## config.mk

```make
export PLATFORM = asap7
export DESIGN_NAME = aes_key_sched_ctrl_flat
export DESIGN_NICKNAME = d
export VERILOG_FILES = /design/src/rtl/aes_key_sched_ctrl_pkg.sv /design/src/rtl/aes_key_sched_ctrl_if.sv /design/src/rtl/aes_key_sched_ctrl.sv /design/src/flat_wrapper.sv
export SDC_FILE = /design/constraint.sdc
export NUM_CORES = 1
export LEC_CHECK = 0
export BUFFER_PORTS_ARGS = -buffer_cell BUFx2_ASAP7_75t_R
export CAP_MARGIN = 10
export CORE_MARGIN = 1
export CORE_UTILIZATION = 47
export CORNER = BC
export CTS_CLUSTER_SIZE = 30
export DETAILED_ROUTE_END_ITERATION = 7
export GPL_ROUTABILITY_DRIVEN = 0
export GPL_TIMING_DRIVEN = 0
export PLACE_DENSITY = 0.92
export SYNTH_ARGS = -nofsm -noshare
export SYNTH_HDL_FRONTEND = slang
export SYNTH_SLANG_ARGS = --single-unit
```

## constraint.sdc

```tcl
# times in ps, capacitances in fF
create_clock -name clk -period 231 [get_ports clk]
set_input_delay 0 -clock clk [delete_from_list [all_inputs] [get_ports clk]]
set_output_delay 0 -clock clk [all_outputs]
set_load 5 [all_outputs]
```

## src/rtl/aes_key_sched_ctrl_pkg.sv

```systemverilog
// Shared AES-128 key-schedule constants and types for the key schedule controller.
// Holds the round count, key width and the controller state encoding.
package aes_key_sched_ctrl_pkg;

    localparam int AES_NR    = 10;
    localparam int AES_KEY_W = 128;

    typedef enum logic {
        KS_IDLE = 1'b0,
        KS_EMIT = 1'b1
    } ks_state_t;

endpackage

```

## src/rtl/aes_key_sched_ctrl_if.sv

```systemverilog
// Key-input and round-key-output channels of the key schedule controller.
// slave: the controller's view; master: the key source / round-key consumer view.
interface aes_key_sched_ctrl_if;
    import aes_key_sched_ctrl_pkg::*;

    logic                 key_valid;
    logic                 key_ready;
    logic [AES_KEY_W-1:0] cipher_key;
    logic                 rk_valid;
    logic                 rk_ready;
    logic [AES_KEY_W-1:0] rk_data;
    logic [3:0]           rk_idx;
    logic                 rk_last;

    modport slave (
        input  key_valid, cipher_key, rk_ready,
        output key_ready, rk_valid, rk_data, rk_idx, rk_last
    );

    modport master (
        output key_valid, cipher_key, rk_ready,
        input  key_ready, rk_valid, rk_data, rk_idx, rk_last
    );

endinterface

```

## src/rtl/aes_key_sched_ctrl.sv

```systemverilog
// AES-128 key schedule controller: accepts a cipher key, steps the external
// key_expansion block and streams round keys 0..10 over a valid/ready channel.
// Optional feature macro: KS_PERF_EN adds the completed-schedule counter port sched_count.
module aes_key_sched_ctrl
    import aes_key_sched_ctrl_pkg::*;
#(
    parameter int NR = AES_NR
) (
    input  logic                 clk,
    input  logic                 rst_n,
    aes_key_sched_ctrl_if.slave  bus,
    input  logic                 abort,
    output logic                 ke_en,
    output logic [3:0]           ke_round,
    output logic [AES_KEY_W-1:0] ke_cipher_key,
    input  logic [AES_KEY_W-1:0] ke_round_key,
`ifdef KS_PERF_EN
    output logic [15:0]          sched_count,
`endif
    output logic                 busy
);

    localparam logic [3:0] LP_NR = 4'(NR);

    ks_state_t            r_state;
    logic [3:0]           r_idx;
    logic [AES_KEY_W-1:0] r_key_hold;

    logic w_emit;
    logic w_key_hs;
    logic w_rk_hs;
    logic w_last;

    assign w_emit   = (r_state == KS_EMIT);
    assign w_last   = w_emit && (r_idx == LP_NR);
    // Abort blocks both handshakes in the same cycle, so neither transfer is accepted.
    assign w_key_hs = !w_emit && bus.key_valid && !abort;
    assign w_rk_hs  = w_emit && bus.rk_ready && !abort;

    // Output decode: outputs fall back to zero in idle so they match the reset values.
    assign bus.key_ready = !w_emit && !abort;
    assign bus.rk_valid  = w_emit;
    assign bus.rk_idx    = w_emit ? r_idx : 4'd0;
    assign bus.rk_last   = w_last;
    assign bus.rk_data   = !w_emit ? '0 : ((r_idx == 4'd0) ? r_key_hold : ke_round_key);

    // Round k+1 is requested from key_expansion exactly when round k is taken.
    assign ke_en         = w_rk_hs && (r_idx < LP_NR);
    assign ke_round      = r_idx;
    assign ke_cipher_key = r_key_hold;
    assign busy          = w_emit;

    // Schedule FSM: capture key, advance index on each accepted round key, abort returns to idle.
    always_ff @(posedge clk or negedge rst_n) begin
        if (!rst_n) begin
            r_state    <= KS_IDLE;
            r_idx      <= 4'd0;
            r_key_hold <= '0;
        end else if (abort) begin
            r_state <= KS_IDLE;
            r_idx   <= 4'd0;
        end else begin
            case (r_state)
                KS_IDLE: begin
                    if (w_key_hs) begin
                        r_key_hold <= bus.cipher_key;
                        r_idx      <= 4'd0;
                        r_state    <= KS_EMIT;
                    end
                end
                KS_EMIT: begin
                    if (w_rk_hs) begin
                        if (w_last) begin
                            r_idx   <= 4'd0;
                            r_state <= KS_IDLE;
                        end else begin
                            r_idx <= r_idx + 4'd1;
                        end
                    end
                end
                default: begin
                    r_state <= KS_IDLE;
                    r_idx   <= 4'd0;
                end
            endcase
        end
    end

`ifdef KS_PERF_EN
    logic [15:0] r_sched_count;

    // Completed-schedule counter: counts accepted final round keys, wraps naturally, reset-only clear.
    always_ff @(posedge clk or negedge rst_n) begin
        if (!rst_n) begin
            r_sched_count <= 16'd0;
        end else if (w_rk_hs && w_last) begin
            r_sched_count <= r_sched_count + 16'd1;
        end
    end

    assign sched_count = r_sched_count;
`endif

endmodule

```

## src/flat_wrapper.sv

```systemverilog
// flat-port wrapper written by rule: the top's interface ports become plain ports
module aes_key_sched_ctrl_flat import aes_key_sched_ctrl_pkg::*;
#(
    parameter int NR = AES_NR
)
  (clk, rst_n, abort, ke_en, ke_round, ke_cipher_key, ke_round_key, busy, bus_key_valid, bus_cipher_key, bus_rk_ready, bus_key_ready, bus_rk_valid, bus_rk_data, bus_rk_idx, bus_rk_last);
  aes_key_sched_ctrl_if bus_i ();
  input  logic clk;
  input  logic rst_n;
  input  logic abort;
  output logic ke_en;
  output logic [3:0] ke_round;
  output logic [AES_KEY_W-1:0] ke_cipher_key;
  input  logic [AES_KEY_W-1:0] ke_round_key;
  output logic busy;
  input wire logic [$bits(bus_i.key_valid)-1:0] bus_key_valid;
  input wire logic [$bits(bus_i.cipher_key)-1:0] bus_cipher_key;
  input wire logic [$bits(bus_i.rk_ready)-1:0] bus_rk_ready;
  output wire logic [$bits(bus_i.key_ready)-1:0] bus_key_ready;
  output wire logic [$bits(bus_i.rk_valid)-1:0] bus_rk_valid;
  output wire logic [$bits(bus_i.rk_data)-1:0] bus_rk_data;
  output wire logic [$bits(bus_i.rk_idx)-1:0] bus_rk_idx;
  output wire logic [$bits(bus_i.rk_last)-1:0] bus_rk_last;
  assign bus_i.key_valid = bus_key_valid;
  assign bus_i.cipher_key = bus_cipher_key;
  assign bus_i.rk_ready = bus_rk_ready;
  assign bus_key_ready = bus_i.key_ready;
  assign bus_rk_valid = bus_i.rk_valid;
  assign bus_rk_data = bus_i.rk_data;
  assign bus_rk_idx = bus_i.rk_idx;
  assign bus_rk_last = bus_i.rk_last;
  aes_key_sched_ctrl #(.NR(NR)) u_core (.clk(clk), .rst_n(rst_n), .bus(bus_i), .abort(abort), .ke_en(ke_en), .ke_round(ke_round), .ke_cipher_key(ke_cipher_key), .ke_round_key(ke_round_key), .busy(busy));
endmodule
```

## asap7_excerpts/config.mk

```make
# From asap7/config.mk (excerpt)
# A value set with ?= is a default, which the design's own settings replace.
export DONT_USE_CELLS          = *x1p*_ASAP7* *xp*_ASAP7*
export DONT_USE_CELLS          += SDF* ICG*
export PLACE_DENSITY ?= 0.60
export MIN_ROUTING_LAYER       ?= M2
export MIN_CLK_ROUTING_LAYER   ?= M4
export MAX_ROUTING_LAYER       ?= M7
```

## asap7_excerpts/tech.lef

```lef
# From asap7/lef/asap7_tech_1x_201209.lef (excerpt)
LAYER M1
  TYPE ROUTING ;
  DIRECTION VERTICAL ;
  PITCH 0.036 ;
  WIDTH 0.018 ;
END M1
LAYER M2
  TYPE ROUTING ;
  DIRECTION HORIZONTAL ;
  WIDTH 0.018 ;
  PITCH 0.045 0.036 ;
END M2
LAYER M3
  TYPE ROUTING ;
  DIRECTION VERTICAL ;
  PITCH 0.036 ;
  WIDTH 0.018 ;
END M3
LAYER M4
  TYPE ROUTING ;
  DIRECTION HORIZONTAL ;
  PITCH 0.048 ;
  WIDTH 0.024 ;
END M4
LAYER M5
  TYPE ROUTING ;
  DIRECTION VERTICAL ;
  PITCH 0.048 ;
  WIDTH 0.024 ;
END M5
LAYER M6
  TYPE ROUTING ;
  DIRECTION HORIZONTAL ;
  PITCH 0.064 ;
  WIDTH 0.032 ;
END M6
LAYER M7
  TYPE ROUTING ;
  DIRECTION VERTICAL ;
  PITCH 0.064 ;
  WIDTH 0.032 ;
  TYPE ROUTING ;
  DIRECTION VERTICAL ;
END M7
# From asap7/lef/asap7sc7p5t_28_R_1x_220121a.lef (excerpt)
SITE asap7sc7p5t
  CLASS CORE ;
  SIZE 0.054 BY 0.270 ;
END asap7sc7p5t
```

## asap7_excerpts/setRC.tcl

```tcl
# From asap7/setRC.tcl (excerpt)
# Resistance in kohm and capacitance in fF, per um of wire. Final timing uses extracted values instead.
set_layer_rc -layer M2 -resistance 4.62311E-02 -capacitance 1.84542E-01
set_layer_rc -layer M3 -resistance 3.63251E-02 -capacitance 1.53955E-01
set_layer_rc -layer M4 -resistance 2.03083E-02 -capacitance 1.89434E-01
set_layer_rc -layer M5 -resistance 1.93005E-02 -capacitance 1.71593E-01
set_layer_rc -layer M6 -resistance 1.18619E-02 -capacitance 1.76146E-01
set_layer_rc -layer M7 -resistance 1.25311E-02 -capacitance 1.47030E-01
set_wire_rc -signal -resistance 3.23151E-02 -capacitance 1.73323E-01
set_wire_rc -clock -resistance 5.13971E-02 -capacitance 1.44549E-01
```

## asap7_excerpts/cells.lib

```liberty
/* An excerpt, not the whole library; the values are those that the flow read. It holds, for a
   selection of cell families, the type with the most instances after synthesis of the first run.
   Some cells of the worst setup path after layout of the first run are included. Delay tables are
   given for some arcs of that path, cut to the rows and columns near its slews and loads. The other
   tables are samples, cut to their first index points. All files have the units and conditions of
   the first. Other cells, attributes and tables are omitted. */
/* asap7/lib/NLDM/asap7sc7p5t_INVBUF_RVT_FF_nldm_220122.lib.gz */
library (asap7sc7p5t_INVBUF_RVT_FF_nldm_211120) {
  delay_model : table_lookup;
  capacitive_load_unit (1,ff);
  leakage_power_unit : "1pW";
  time_unit : "1ps";
  voltage_unit : "1V";
  nom_temperature : 0;
  nom_voltage : 0.77;
  operating_conditions (PVT_0P77V_0C) {
    process : 1;
    temperature : 0;
    voltage : 0.77;
  }
  lu_table_template (delay_template_7x7_x1) {
    variable_1 : input_net_transition;
    variable_2 : total_output_net_capacitance;
  }
  cell (BUFx6f_ASAP7_75t_R) {
    area : 0.1458;
    pin (Y) {
      direction : output;
      function : "A";
      timing () {
        related_pin : "A";
        timing_sense : positive_unate;
        timing_type : combinational;
        cell_rise (delay_template_7x7_x1) {
          index_1 ("10, 20");
          index_2 ("2.88, 5.76, 11.52");
          values ( \
            "12.7552, 14.4453, 17.3573", \
            "15.2904, 17.0001, 19.9247" \
          );
        }
        cell_fall (delay_template_7x7_x1) {
          index_1 ("5, 10, 20, 40");
          index_2 ("2.88, 5.76, 11.52, 23.04");
          values ( \
            "11.6621, 13.293, 16.0337, 20.8956", \
            "13.3651, 14.9841, 17.745, 22.5971", \
            "16.4406, 18.0847, 20.795, 25.6444", \
            "20.8547, 22.59, 25.426, 30.38" \
          );
        }
      }
    }
    pin (A) {
      direction : input;
      capacitance : 1.33316;
    }
  }
  cell (INVx1_ASAP7_75t_R) {
    area : 0.04374;
    leakage_power () {
      value : 32.6162;
    }
    pin (Y) {
      direction : output;
      function : "!A";
    }
    pin (A) {
      direction : input;
      capacitance : 0.683716;
    }
  }
  cell (INVx3_ASAP7_75t_R) {
    area : 0.0729;
    pin (Y) {
      direction : output;
      function : "!A";
      timing () {
        related_pin : "A";
        timing_sense : negative_unate;
        timing_type : combinational;
        cell_fall (delay_template_7x7_x1) {
          index_1 ("5, 10, 20");
          index_2 ("1.44, 2.88");
          values ( \
            "3.94595, 5.15738", \
            "4.88319, 6.47355", \
            "6.05869, 8.23703" \
          );
        }
      }
    }
    pin (A) {
      direction : input;
      capacitance : 1.95945;
    }
  }
}
/* asap7/lib/NLDM/asap7sc7p5t_OA_RVT_FF_nldm_211120.lib.gz */
library (asap7sc7p5t_OA_RVT_FF_nldm_211120) {
  lu_table_template (delay_template_7x7_x1) {
    variable_1 : input_net_transition;
    variable_2 : total_output_net_capacitance;
  }
  cell (OA21x2_ASAP7_75t_R) {
    area : 0.10206;
    pin (Y) {
      direction : output;
      function : "(A1 * B) + (A2 * B)";
      timing () {
        related_pin : "A1";
        timing_sense : positive_unate;
        timing_type : combinational;
        cell_rise (delay_template_7x7_x1) {
          index_1 ("10, 20, 40");
          index_2 ("1.44, 2.88, 5.76");
          values ( \
            "17.2546, 19.8084, 24.1784", \
            "20.0816, 22.6091, 26.9702", \
            "24.225, 26.8158, 31.2289" \
          );
        }
      }
    }
    pin (A1) {
      direction : input;
      capacitance : 0.618357;
    }
    pin (A2) {
      direction : input;
      capacitance : 0.64849;
    }
    pin (B) {
      direction : input;
      capacitance : 0.636321;
    }
  }
}
/* asap7/lib/NLDM/asap7sc7p5t_SIMPLE_RVT_FF_nldm_211120.lib.gz */
library (asap7sc7p5t_SIMPLE_RVT_FF_nldm_250407) {
  lu_table_template (delay_template_7x7) {
    variable_1 : input_net_transition;
    variable_2 : total_output_net_capacitance;
  }
  cell (AND2x2_ASAP7_75t_R) {
    area : 0.08748;
    cell_leakage_power : 91.3895;
    leakage_power () {
      value : 91.3895;
    }
    pin (Y) {
      direction : output;
      function : "(A * B)";
    }
    pin (A) {
      direction : input;
      capacitance : 0.565527;
    }
    pin (B) {
      direction : input;
      capacitance : 0.577011;
    }
  }
  cell (NOR2x1_ASAP7_75t_R) {
    area : 0.08748;
    cell_leakage_power : 45.8729;
    leakage_power () {
      value : 45.8729;
    }
    pin (Y) {
      direction : output;
      function : "(!A * !B)";
      timing () {
        related_pin : "B";
        timing_sense : negative_unate;
        timing_type : combinational;
        cell_rise (delay_template_7x7) {
          index_1 ("10, 20");
          index_2 ("1.44, 2.88");
          values ( \
            "9.4301, 13.2457", \
            "11.9025, 16.3684" \
          );
        }
      }
    }
    pin (A) {
      direction : input;
      capacitance : 1.08944;
    }
    pin (B) {
      direction : input;
      capacitance : 1.10419;
    }
  }
  cell (OR4x2_ASAP7_75t_R) {
    area : 0.11664;
    pin (Y) {
      direction : output;
      function : "(A) + (B) + (C) + (D)";
      timing () {
        related_pin : "A";
        timing_sense : positive_unate;
        timing_type : combinational;
        cell_fall (delay_template_7x7) {
          index_1 ("5, 10, 20");
          index_2 ("2.88, 5.76");
          values ( \
            "31.1941, 36.4404", \
            "32.2239, 37.4677", \
            "34.8224, 40.0703" \
          );
        }
      }
    }
    pin (A) {
      direction : input;
      capacitance : 0.656953;
    }
    pin (B) {
      direction : input;
      capacitance : 0.61397;
    }
    pin (C) {
      direction : input;
      capacitance : 0.611683;
    }
    pin (D) {
      direction : input;
      capacitance : 0.629715;
    }
  }
}
/* asap7/lib/NLDM/asap7sc7p5t_SEQ_RVT_FF_nldm_220123.lib */
library (asap7sc7p5t_SEQ_RVT_FF_nldm_220123) {
  lu_table_template (delay_template_7x7) {
    variable_1 : input_net_transition;
    variable_2 : total_output_net_capacitance;
  }
  power_lut_template (passive_power_template_7x1) {
    variable_1 : input_transition_time;
  }
  cell (DFFASRHQNx1_ASAP7_75t_R) {
    area : 0.37908;
    leakage_power () {
      value : 190.671;
    }
    pin (QN) {
      direction : output;
      function : "IQN";
      timing () {
        related_pin : "CLK";
        timing_sense : non_unate;
        timing_type : rising_edge;
        cell_rise (delay_template_7x7) {
          index_1 ("5, 10, 20");
          index_2 ("0.72, 1.44");
          values ( \
            "36.9439, 40.4758", \
            "38.459, 42.001", \
            "41.1668, 44.7092" \
          );
        }
      }
    }
    pin (CLK) {
      direction : input;
      capacitance : 0.503152;
      internal_power () {
        when : "(!D * !RESETN * !SETN * !QN)";
        rise_power (passive_power_template_7x1) {
          index_1 ("5, 10, 20");
          values ( \
            "0.3345, 0.32966, 0.324972" \
          );
        }
      }
    }
    pin (D) {
      direction : input;
      capacitance : 0.623429;
    }
    pin (RESETN) {
      direction : input;
      capacitance : 0.802909;
    }
    pin (SETN) {
      direction : input;
      capacitance : 1.16446;
    }
    ff (IQN,IQNN) {
      clear : "!SETN";
      clocked_on : "CLK";
      next_state : "!D";
      preset : "!RESETN";
    }
  }
}
```

## Cells and area after synthesis of the first run, for the excerpt's cell types

Instances and area:

| cell type | count | area (µm²) |
|---|---|---|
| AND2x2 | 259 | 22.657 |
| NOR2x1 | 135 | 11.810 |
| DFFASRHQNx1 | 133 | 50.418 |
| INVx1 | 133 | 5.817 |
| OA21x2 | 129 | 13.166 |
| BUFx6f | 13 | 1.895 |
| INVx3 | 1 | 0.073 |
| other types (17) | 214 | 18.837 |
| all cells | 1017 | 124.674 |

## Cell delays on the worst setup path of the routed design of the first run

Loads are pin plus wire capacitance. Wire resistance can move a delay away from a plain table lookup.

| start of the path | value |
|---|---|
| path kind | reg2out |
| launch clock arrival | 60.7 ps |

Arc by arc:

| cell type | pins | edges | wire delay to the input (ps) | input slew (ps) | output load (fF) | arc delay (ps) | output arrival (ps) |
|---|---|---|---|---|---|---|---|
| DFFASRHQNx1 | CLK -> QN | rise -> rise | 0.0 | 11.6 | 1.38 | 42.1 | 102.8 |
| BUFx6f | A -> Y | rise -> rise | 0.1 | 17.9 | 3.30 | 14.9 | 117.8 |
| INVx3 | A -> Y | rise -> fall | 0.4 | 7.2 | 1.90 | 4.7 | 122.9 |
| OR4x2 | A -> Y | fall -> fall | 0.3 | 5.5 | 5.17 | 35.3 | 158.5 |
| BUFx6f | A -> Y | fall -> fall | 0.3 | 22.6 | 4.52 | 17.8 | 176.6 |
| BUFx6f | A -> Y | fall -> fall | 0.3 | 8.1 | 12.92 | 16.2 | 193.1 |
| BUFx6f | A -> Y | fall -> fall | 2.3 | 17.2 | 13.44 | 19.9 | 215.3 |
| NOR2x1 | B -> Y | fall -> rise | 1.1 | 16.6 | 1.86 | 12.2 | 228.6 |
| OA21x2 | A1 -> Y | rise -> rise | 0.4 | 17.0 | 2.10 | 20.3 | 249.3 |
| BUFx6f | A -> Y | rise -> rise | 0.4 | 11.3 | 5.48 | 14.3 | 264.0 |

| at the end point | value |
|---|---|
| arrival time | 264.7 ps |
| required time | 231.0 ps |
| path slack | -33.7 ps |

==> out/summary.md, run 1 <==
Outcome
* finished with violations — outcome
* negative setup slack — violations in the final reports

Synth
* 1017 — Post-Synthesis Cells
* 24 — distinct cell type count after synthesis
* 133 — total of flip-flops plus latches after synthesis
* 40.44% — sequential share of the synthesized area
* 0.1226 um^2 — Mean Syn Cell Area
* 1 — number of warnings printed during yosys synthesis
* 124.7 um^2 — netlist area before placement

Cells and area
* 85.50% — synth-to-layout area growth
* 2494 — layout net count
* 0 — number of inserted diodes
* 70.30% — layout cell share with drive strength beyond 1
* 743 — fillers

STA
* -3601 ps — Total Negative Setup Slacks
* -33.71 ps — final setup slack of the worst path
* true — unrepaired setup endpoints after global routing
* 130 — Setup-failing EPs final
* 0 — count of endpoints failing hold in the final timing report
* 3.646 ps — clock tree skew after final layout
* 3778 MHz — maximum frequency from static timing analysis
* 264.7 ps — min Tclk post-route
* 120.5 ps — Least-Margin Pin Slew
* 0 — Final Max Slew Viols
* 62.33% — Slew HR
* 114.6% — final worst path period share

Die
* 263.3 um^2 — core area
* 334.4 um^2 — die area
* 60 — number of placement rows
* 530 — number of top-level pins
* 18.29 um — Die H
* 18.29 um — Die X-Extent
* 47.35% — Initial Util

Routing
* 6.964 — vias per inst
* 4 — first-pass iteration count of the detailed router
* 0 — Routed Antenna Nets
* 2.806 um — Routed WL per cell
* 16478 — Vias
* 279 — violation count after the first detailed-route iteration
* 0 — DRC violation count after routing
* 6.640 mm — final WL

Pwr
* 24400 nW/um^2 — power density of the placed cells
* 0.01277 V — Worst VDD drop
* 22.0% — sequential fraction of design power
* 61.8% — Combinational Power Share
* 147.5 nW — Static Leak
* 16.2% — fraction of power consumed by the clock network
* 0.003201 W — internal power contribution
* 0.002441 W — P_sw
* 43.27% — switching power as a share of total power
* 0.005642 W — Design Power

Clock tree
* 12 ps — register clock-pin slew on the reported worst setup and hold paths
* 133 — # clock sinks
* BUFx4_ASAP7_75t_R — clk root buf
* built — clock tree from TritonCTS
* 17 — total CTS buffers
* 61 ps — source-to-sink clock delay at the later pin of the worst-skew pair
* 2 — maximum number of buffers from clock root to sink
* 4 — number of H-tree levels

Setup path
* reg2out — worst setup path class
* 231 ps — required time at the worst-slack endpoint
* output pin — critical path endpoint category
* 265 ps — arrival time worst endpoint
* register — kind of start point of the critical path
* 8 — depth of the most critical reg-to-reg path
* 10 — highest net fanout along the worst path

Global routing
* 0 — global route overflow
* 14318 — via count of the first global-routing pass
* 19.65% — combined global-route utilization of all metal layers
* 58 — largest net degree at the start of global routing
* 8.208 mm — first-pass GRT wire length

Min path
* 6 — number of cells on the worst hold path
* in2reg — classification of the worst-slack hold path

Placement
* 529 — Port-buffer cells
* 3.419 mm — post-detailed-placement half-perimeter wirelength
* 20.72 ps — placement-stage worst setup slack

Run
* 0 — number of maximum-capacitance violations

stage by stage:
step	hold WS, ps	util [%]	instance area [um^2]	instances
CTS	-38.24	82.06	216.1	2217
floorplan	-16.90	-	130.4	1149
finish	1.752	87.83	231.3	2366
detailed placement	7.935	65.76	173.2	1800
global placement	22.53	65.52	172.5	1798
global route	0.08135	87.83	231.3	2366
cells in the mapped netlist (all sizes together):
cell / instances / area [um^2]
BUF: 73 / 7.042
OA211: 1 / 0.1166
AO21: 132 / 11.55
AO221: 1 / 0.1458
AO22: 3 / 0.3937
AOI21: 1 / 0.1166
DFFASRHQN: 133 / 50.42
OR4: 1 / 0.1021
NAND2: 1 / 0.08748
INV: 137 / 6.065
OA21: 129 / 13.17
AND2: 259 / 22.66
AND3: 3 / 0.2624
TIEHI: 1 / 0.04374
NOR2: 135 / 11.81
OR2: 4 / 0.3499
OR3: 2 / 0.1750
AOI211: 1 / 0.1750
flip-flops by register name, indices dropped and copies added (netlist names):
| signal | cells |
|---|---|
| u_core.ke_cipher_key | 128 |
| u_core.ke_round | 4 |
| u_core.bus.rk_valid | 1 |
what timing repair did:
item / 4_1_cts / 5_1_grt
gates resized for setup: 316 / 118
hold endpoints to repair: 266 / 42
hold buffers: 372 / 144
setup buffers: 6 / 4
endpoints found under the setup margin: 128 / 151
cloned: 7 / 1
pin swaps: 13 / 8
per-layer routing:
layer	vias up	share of wire, %	routed length (um)	track usage [%]
M1	5432	-	-	-
M2	8212	24	1623	37.05
M3	2315	49	3227	41.15
M4	509	18	1179	9.223
M5	6	9.0	595	9.159
M6	4	0.030	2	0
M7	-	0.17	11	0
worst paths after layout:
kind,slack [ps],to,start
hold reg to reg,55,u_core.ke_cipher_key[97]$_DFFE_PN0P_,u_core.ke_cipher_key[97]$_DFFE_PN0P_
setup reg to reg,-2,u_core.ke_cipher_key[99]$_DFFE_PN0P_,u_core.bus.rk_valid$_DFF_PN0_
setup / recovery,-34,bus_rk_data[120],u_core.ke_round[1]$_DFFE_PN0P_
hold / removal,2,u_core.ke_cipher_key[79]$_DFFE_PN0P_,bus_cipher_key[79]
max in group asynchronous,129,u_core.ke_cipher_key[2]$_DFFE_PN0P_,rst_n
min in group asynchronous,6,u_core.ke_cipher_key[91]$_DFFE_PN0P_,rst_n
final cells by class:
type	instances	area, um^2	share of cell area (%)
clock buffer	20	3.791	1.639
tie	133	5.817	2.515
inverter	137	6.065	2.623
sequential	133	50.42	21.80
tap	120	3.499	1.513
clock inverter	12	1.341	0.5800
timing repair buffer	1065	87.07	37.65
multi-input combinational	673	63.45	27.44
buffer	73	9.812	4.243
cell families after synthesis:
family	Yosys count	synth area share, %
flops	133	40.44
compound gates	268	20.58
buf+inv	210	10.51
simple gates	405	28.43
other cells	1	0.03508
cells in the final DEF (no fill, tap or decap), drive strengths merged:
master | synthesis | layout
AND2 | 259 | 259
AND3 | 3 | 3
AO21 | 132 | 132
AO22 | 3 | 3
AO221 | 1 | 1
AOI21 | 1 | 1
AOI211 | 1 | 1
BUF | 73 | 1158
CKINVDC | 0 | 1
DFFASRHQN | 133 | 133
INV | 137 | 148
NAND2 | 1 | 1
NOR2 | 135 | 135
OA21 | 129 | 129
OA211 | 1 | 1
OR2 | 4 | 4
OR3 | 2 | 2
OR4 | 1 | 1
TIEHI | 1 | 133
power by group through the flow:
| stage | logic [W] | clock network, W | registers (W) |
|---|---|---|---|
| final | 0.00349 | 0.000913 | 0.00124 |
| after global placement | 0.00253 | 0 | 0.00122 |
| after detailed placement | 0.00255 | 0 | 0.00122 |
| after CTS | 0.00311 | 0.000897 | 0.00121 |
| after global routing | 0.00354 | 0.000931 | 0.00125 |
| after floorplan | 0.00183 | 0 | 0.00120 |
worst max-delay path, cell delays in order, from the launching register on:
cell and delay (ps):
DFFASRHQNx1_ASAP7_75t_R 42, BUFx6f_ASAP7_75t_R 15, INVx3_ASAP7_75t_R 5, OR4x2_ASAP7_75t_R 35, BUFx6f_ASAP7_75t_R 18, BUFx6f_ASAP7_75t_R 16, BUFx6f_ASAP7_75t_R 20, NOR2x1_ASAP7_75t_R 12
OA21x2_ASAP7_75t_R 20, BUFx6f_ASAP7_75t_R 14
(Power assumes the default switching activity.)
==> run 2: changes to the inputs <==
--- a/config.mk
+++ b/config.mk
@@ -7,6 +7,7 @@
 export LEC_CHECK = 0
 export BUFFER_PORTS_ARGS = -buffer_cell BUFx2_ASAP7_75t_R
 export CAP_MARGIN = 10
+export CORE_ASPECT_RATIO = 0.5
 export CORE_MARGIN = 1
 export CORE_UTILIZATION = 47
 export CORNER = BC
@@ -14,6 +15,7 @@
 export DETAILED_ROUTE_END_ITERATION = 7
 export GPL_ROUTABILITY_DRIVEN = 0
 export GPL_TIMING_DRIVEN = 0
+export MAX_ROUTING_LAYER = M5
 export PLACE_DENSITY = 0.92
 export SYNTH_ARGS = -nofsm -noshare
 export SYNTH_HDL_FRONTEND = slang
==> constraint.sdc (replaced) <==
# times in ps, capacitances in fF
create_clock -name clk -period 231 [get_ports clk]
set_input_delay 11.55 -clock clk [delete_from_list [all_inputs] [get_ports clk]]
set_output_delay 11.55 -clock clk [all_outputs]
set_load 5 [all_outputs]
==> out/summary.md, run 2 (same netlist as run 1, synthesis figures left out) <==
Min path
* in2reg — classification of the worst-slack hold path
* bus_cipher_key[48] — startpoint of the most critical hold path

STA
* 272.2 ps — min Tclk post-route
* true — unrepaired setup endpoints after global routing
* 128 — Setup-failing EPs final
* 0 — Final Max Slew Viols
* 3.946 ps — clock tree skew after final layout
* 117.8% — final worst path period share
* 2.156 ps — final worst hold slack
* 42.21% — Slew HR
* -41.23 ps — final setup slack of the worst path
* 184.9 ps — Least-Margin Pin Slew
* 3673 MHz — maximum frequency from static timing analysis
* 0 — count of endpoints failing hold in the final timing report
* -4554 ps — Total Negative Setup Slacks

Pwr
* 22.1% — fraction of power consumed by the clock network
* 0.003370 W — internal power contribution
* 41.55% — switching power as a share of total power
* 56.4% — Combinational Power Share
* 0.002396 W — P_sw
* 26060 nW/um^2 — power density of the placed cells
* 21.6% — sequential fraction of design power
* 0.01207 V — Worst VDD drop
* 142.0 nW — Static Leak

Setup path
* u_core.bus.rk_valid$_DFF_PN0_ — reg-to-reg startpoint
* 10 — highest net fanout along the worst path
* 261 ps — arrival time worst endpoint
* 219 ps — required time at the worst-slack endpoint
* register — kind of start point of the critical path
* u_core.ke_round[0]$_DFFE_PN0P_ — start point of the critical path
* output pin — critical path endpoint category
* reg2out — worst setup path class

Die
* 47.79% — Initial Util
* 13.52 um — Die H
* 338.4 um^2 — die area
* 260.9 um^2 — core area
* 25.03 um — Die X-Extent
* 530 — number of top-level pins
* 42 — number of placement rows

Clock tree
* BUFx8_ASAP7_75t_R — clk root buf
* 133 — # clock sinks
* built — clock tree from TritonCTS
* 58 ps — source-to-sink clock delay at the later pin of the worst-skew pair
* 17 — total CTS buffers
* 4 — number of H-tree levels
* 2 — maximum number of buffers from clock root to sink
* 10 ps — register clock-pin slew on the reported worst setup and hold paths

Cells and area
* 803 x BUFx2_ASAP7_75t_R, 248 x AND2x2_ASAP7_75t_R, 133 x INVx1_ASAP7_75t_R, 133 x DFFASRHQNx1_ASAP7_75t_R, 133 x TIEHIx1_ASAP7_75t_R — commonest cells after routing, fill and taps aside
* 2333 — layout net count
* 917 — fillers
* BUFx2_ASAP7_75t_R — leading cell type in the layout, fill and taps excluded
* 77.49% — synth-to-layout area growth
* 128 — flip-flop count of the largest register, all copies and words added
* 0 — number of inserted diodes
* 69.06% — layout cell share with drive strength beyond 1

Global routing
* 25.69% — combined global-route utilization of all metal layers
* 0 — global route overflow
* 8.068 mm — first-pass GRT wire length
* 14328 — via count of the first global-routing pass
* 51 — largest net degree at the start of global routing

Routing
* 6.838 — vias per inst
* 293 — violation count after the first detailed-route iteration
* 0 — Routed Antenna Nets
* 14832 — Vias
* 2.626 um — Routed WL per cell
* 1.511 mm — wl on M2
* 2.841 mm — Detail Route M3 WL
* 0 — DRC violation count after routing
* M5 — top routing layer used
* 5.696 mm — final WL
* 5 — first-pass iteration count of the detailed router
* 746 um — Routed M4 length

Outcome
* negative setup slack — violations in the final reports
* finished with violations — outcome

Placement
* 3.474 mm — post-detailed-placement half-perimeter wirelength
* 529 — Port-buffer cells

Run
* 0 — number of maximum-capacitance violations

[run 2: cell type report]
type	instances	area (um^2)	area share [%]
Buffer	72	9.696	4.382
Clock buffer	21	6.182	2.794
Timing Repair Buffer	905	75.71	34.22
Sequential cell	133	50.42	22.78
Tap cell	84	2.449	1.107
Tie cell	133	5.817	2.629
Multi-Input combinational cell	673	63.69	28.78
Inverter	137	6.065	2.741
Clock inverter	11	1.254	0.5666
[run 2: power groups by stage]
stage / combinational, W / sequential, W / clock, W
2_1_floorplan: 0.00183 / 0.00120 / 0
3_3_place_gp: 0.00255 / 0.00122 / 0
3_5_place_dp: 0.00256 / 0.00122 / 0
4_1_cts: 0.00312 / 0.00122 / 0.00126
5_1_grt: 0.00332 / 0.00125 / 0.00130
6_report: 0.00325 / 0.00124 / 0.00127
[run 2: repair_timing]
action,CTS,global route
gates cloned,11,5
pin swaps,29,4
setup endpoints to repair,128,129
gates resized for setup,392,35
hold endpoints to repair,183,2
hold buffers,345,2
setup buffers,7,4
[run 2: final timing paths]
path | end | slack (ps) | depth (start not counted)
max in group asynchronous | u_core.ke_cipher_key[78]$_DFFE_PN0P_ | 151 | 7
setup reg to reg | u_core.ke_cipher_key[30]$_DFFE_PN0P_ | 12 | 7
hold / removal | u_core.ke_cipher_key[48]$_DFFE_PN0P_ | 2 | 5
hold reg to reg | u_core.ke_cipher_key[80]$_DFFE_PN0P_ | 54 | 2
setup / recovery | bus_rk_data[118] | -41 | 8
min in group asynchronous | u_core.ke_cipher_key[107]$_DFFE_PN0P_ | 10 | 6
[run 2: routing by layer]
metal | vias up | global-route usage [%]
M1 | 5110 | -
M2 | 7493 | 36.01
M3 | 1645 | 43.56
M4 | 584 | 6.109
M5 | 0 | 10.75
M6 | 0 | -
M7 | - | -
[run 2: critical path: stages, from the launching register on]
cell,delay [ps]
DFFASRHQNx1_ASAP7_75t_R,47
INVx2_ASAP7_75t_R,10
OR4x2_ASAP7_75t_R,37
BUFx6f_ASAP7_75t_R,18
BUFx12f_ASAP7_75t_R,15
BUFx12f_ASAP7_75t_R,16
AND2x2_ASAP7_75t_R,16
OA21x2_ASAP7_75t_R,18
BUFx6f_ASAP7_75t_R,14
[run 2: metrics by stage]
stage                     std cells  util, %  worst slack, ps  instance area, um^2  total power, W
after floorplan                1149        -            29.78                130.4        0.003032
after global placement         1762    65.73            4.610                171.5        0.003762
after detailed placement       1764    65.98            3.971                172.1        0.003778
after CTS                      2159    83.99           -34.90                219.1        0.005600
after global routing           2169    84.83           -44.27                221.3        0.005864
final                          2169    84.83           -41.23                221.3        0.005766
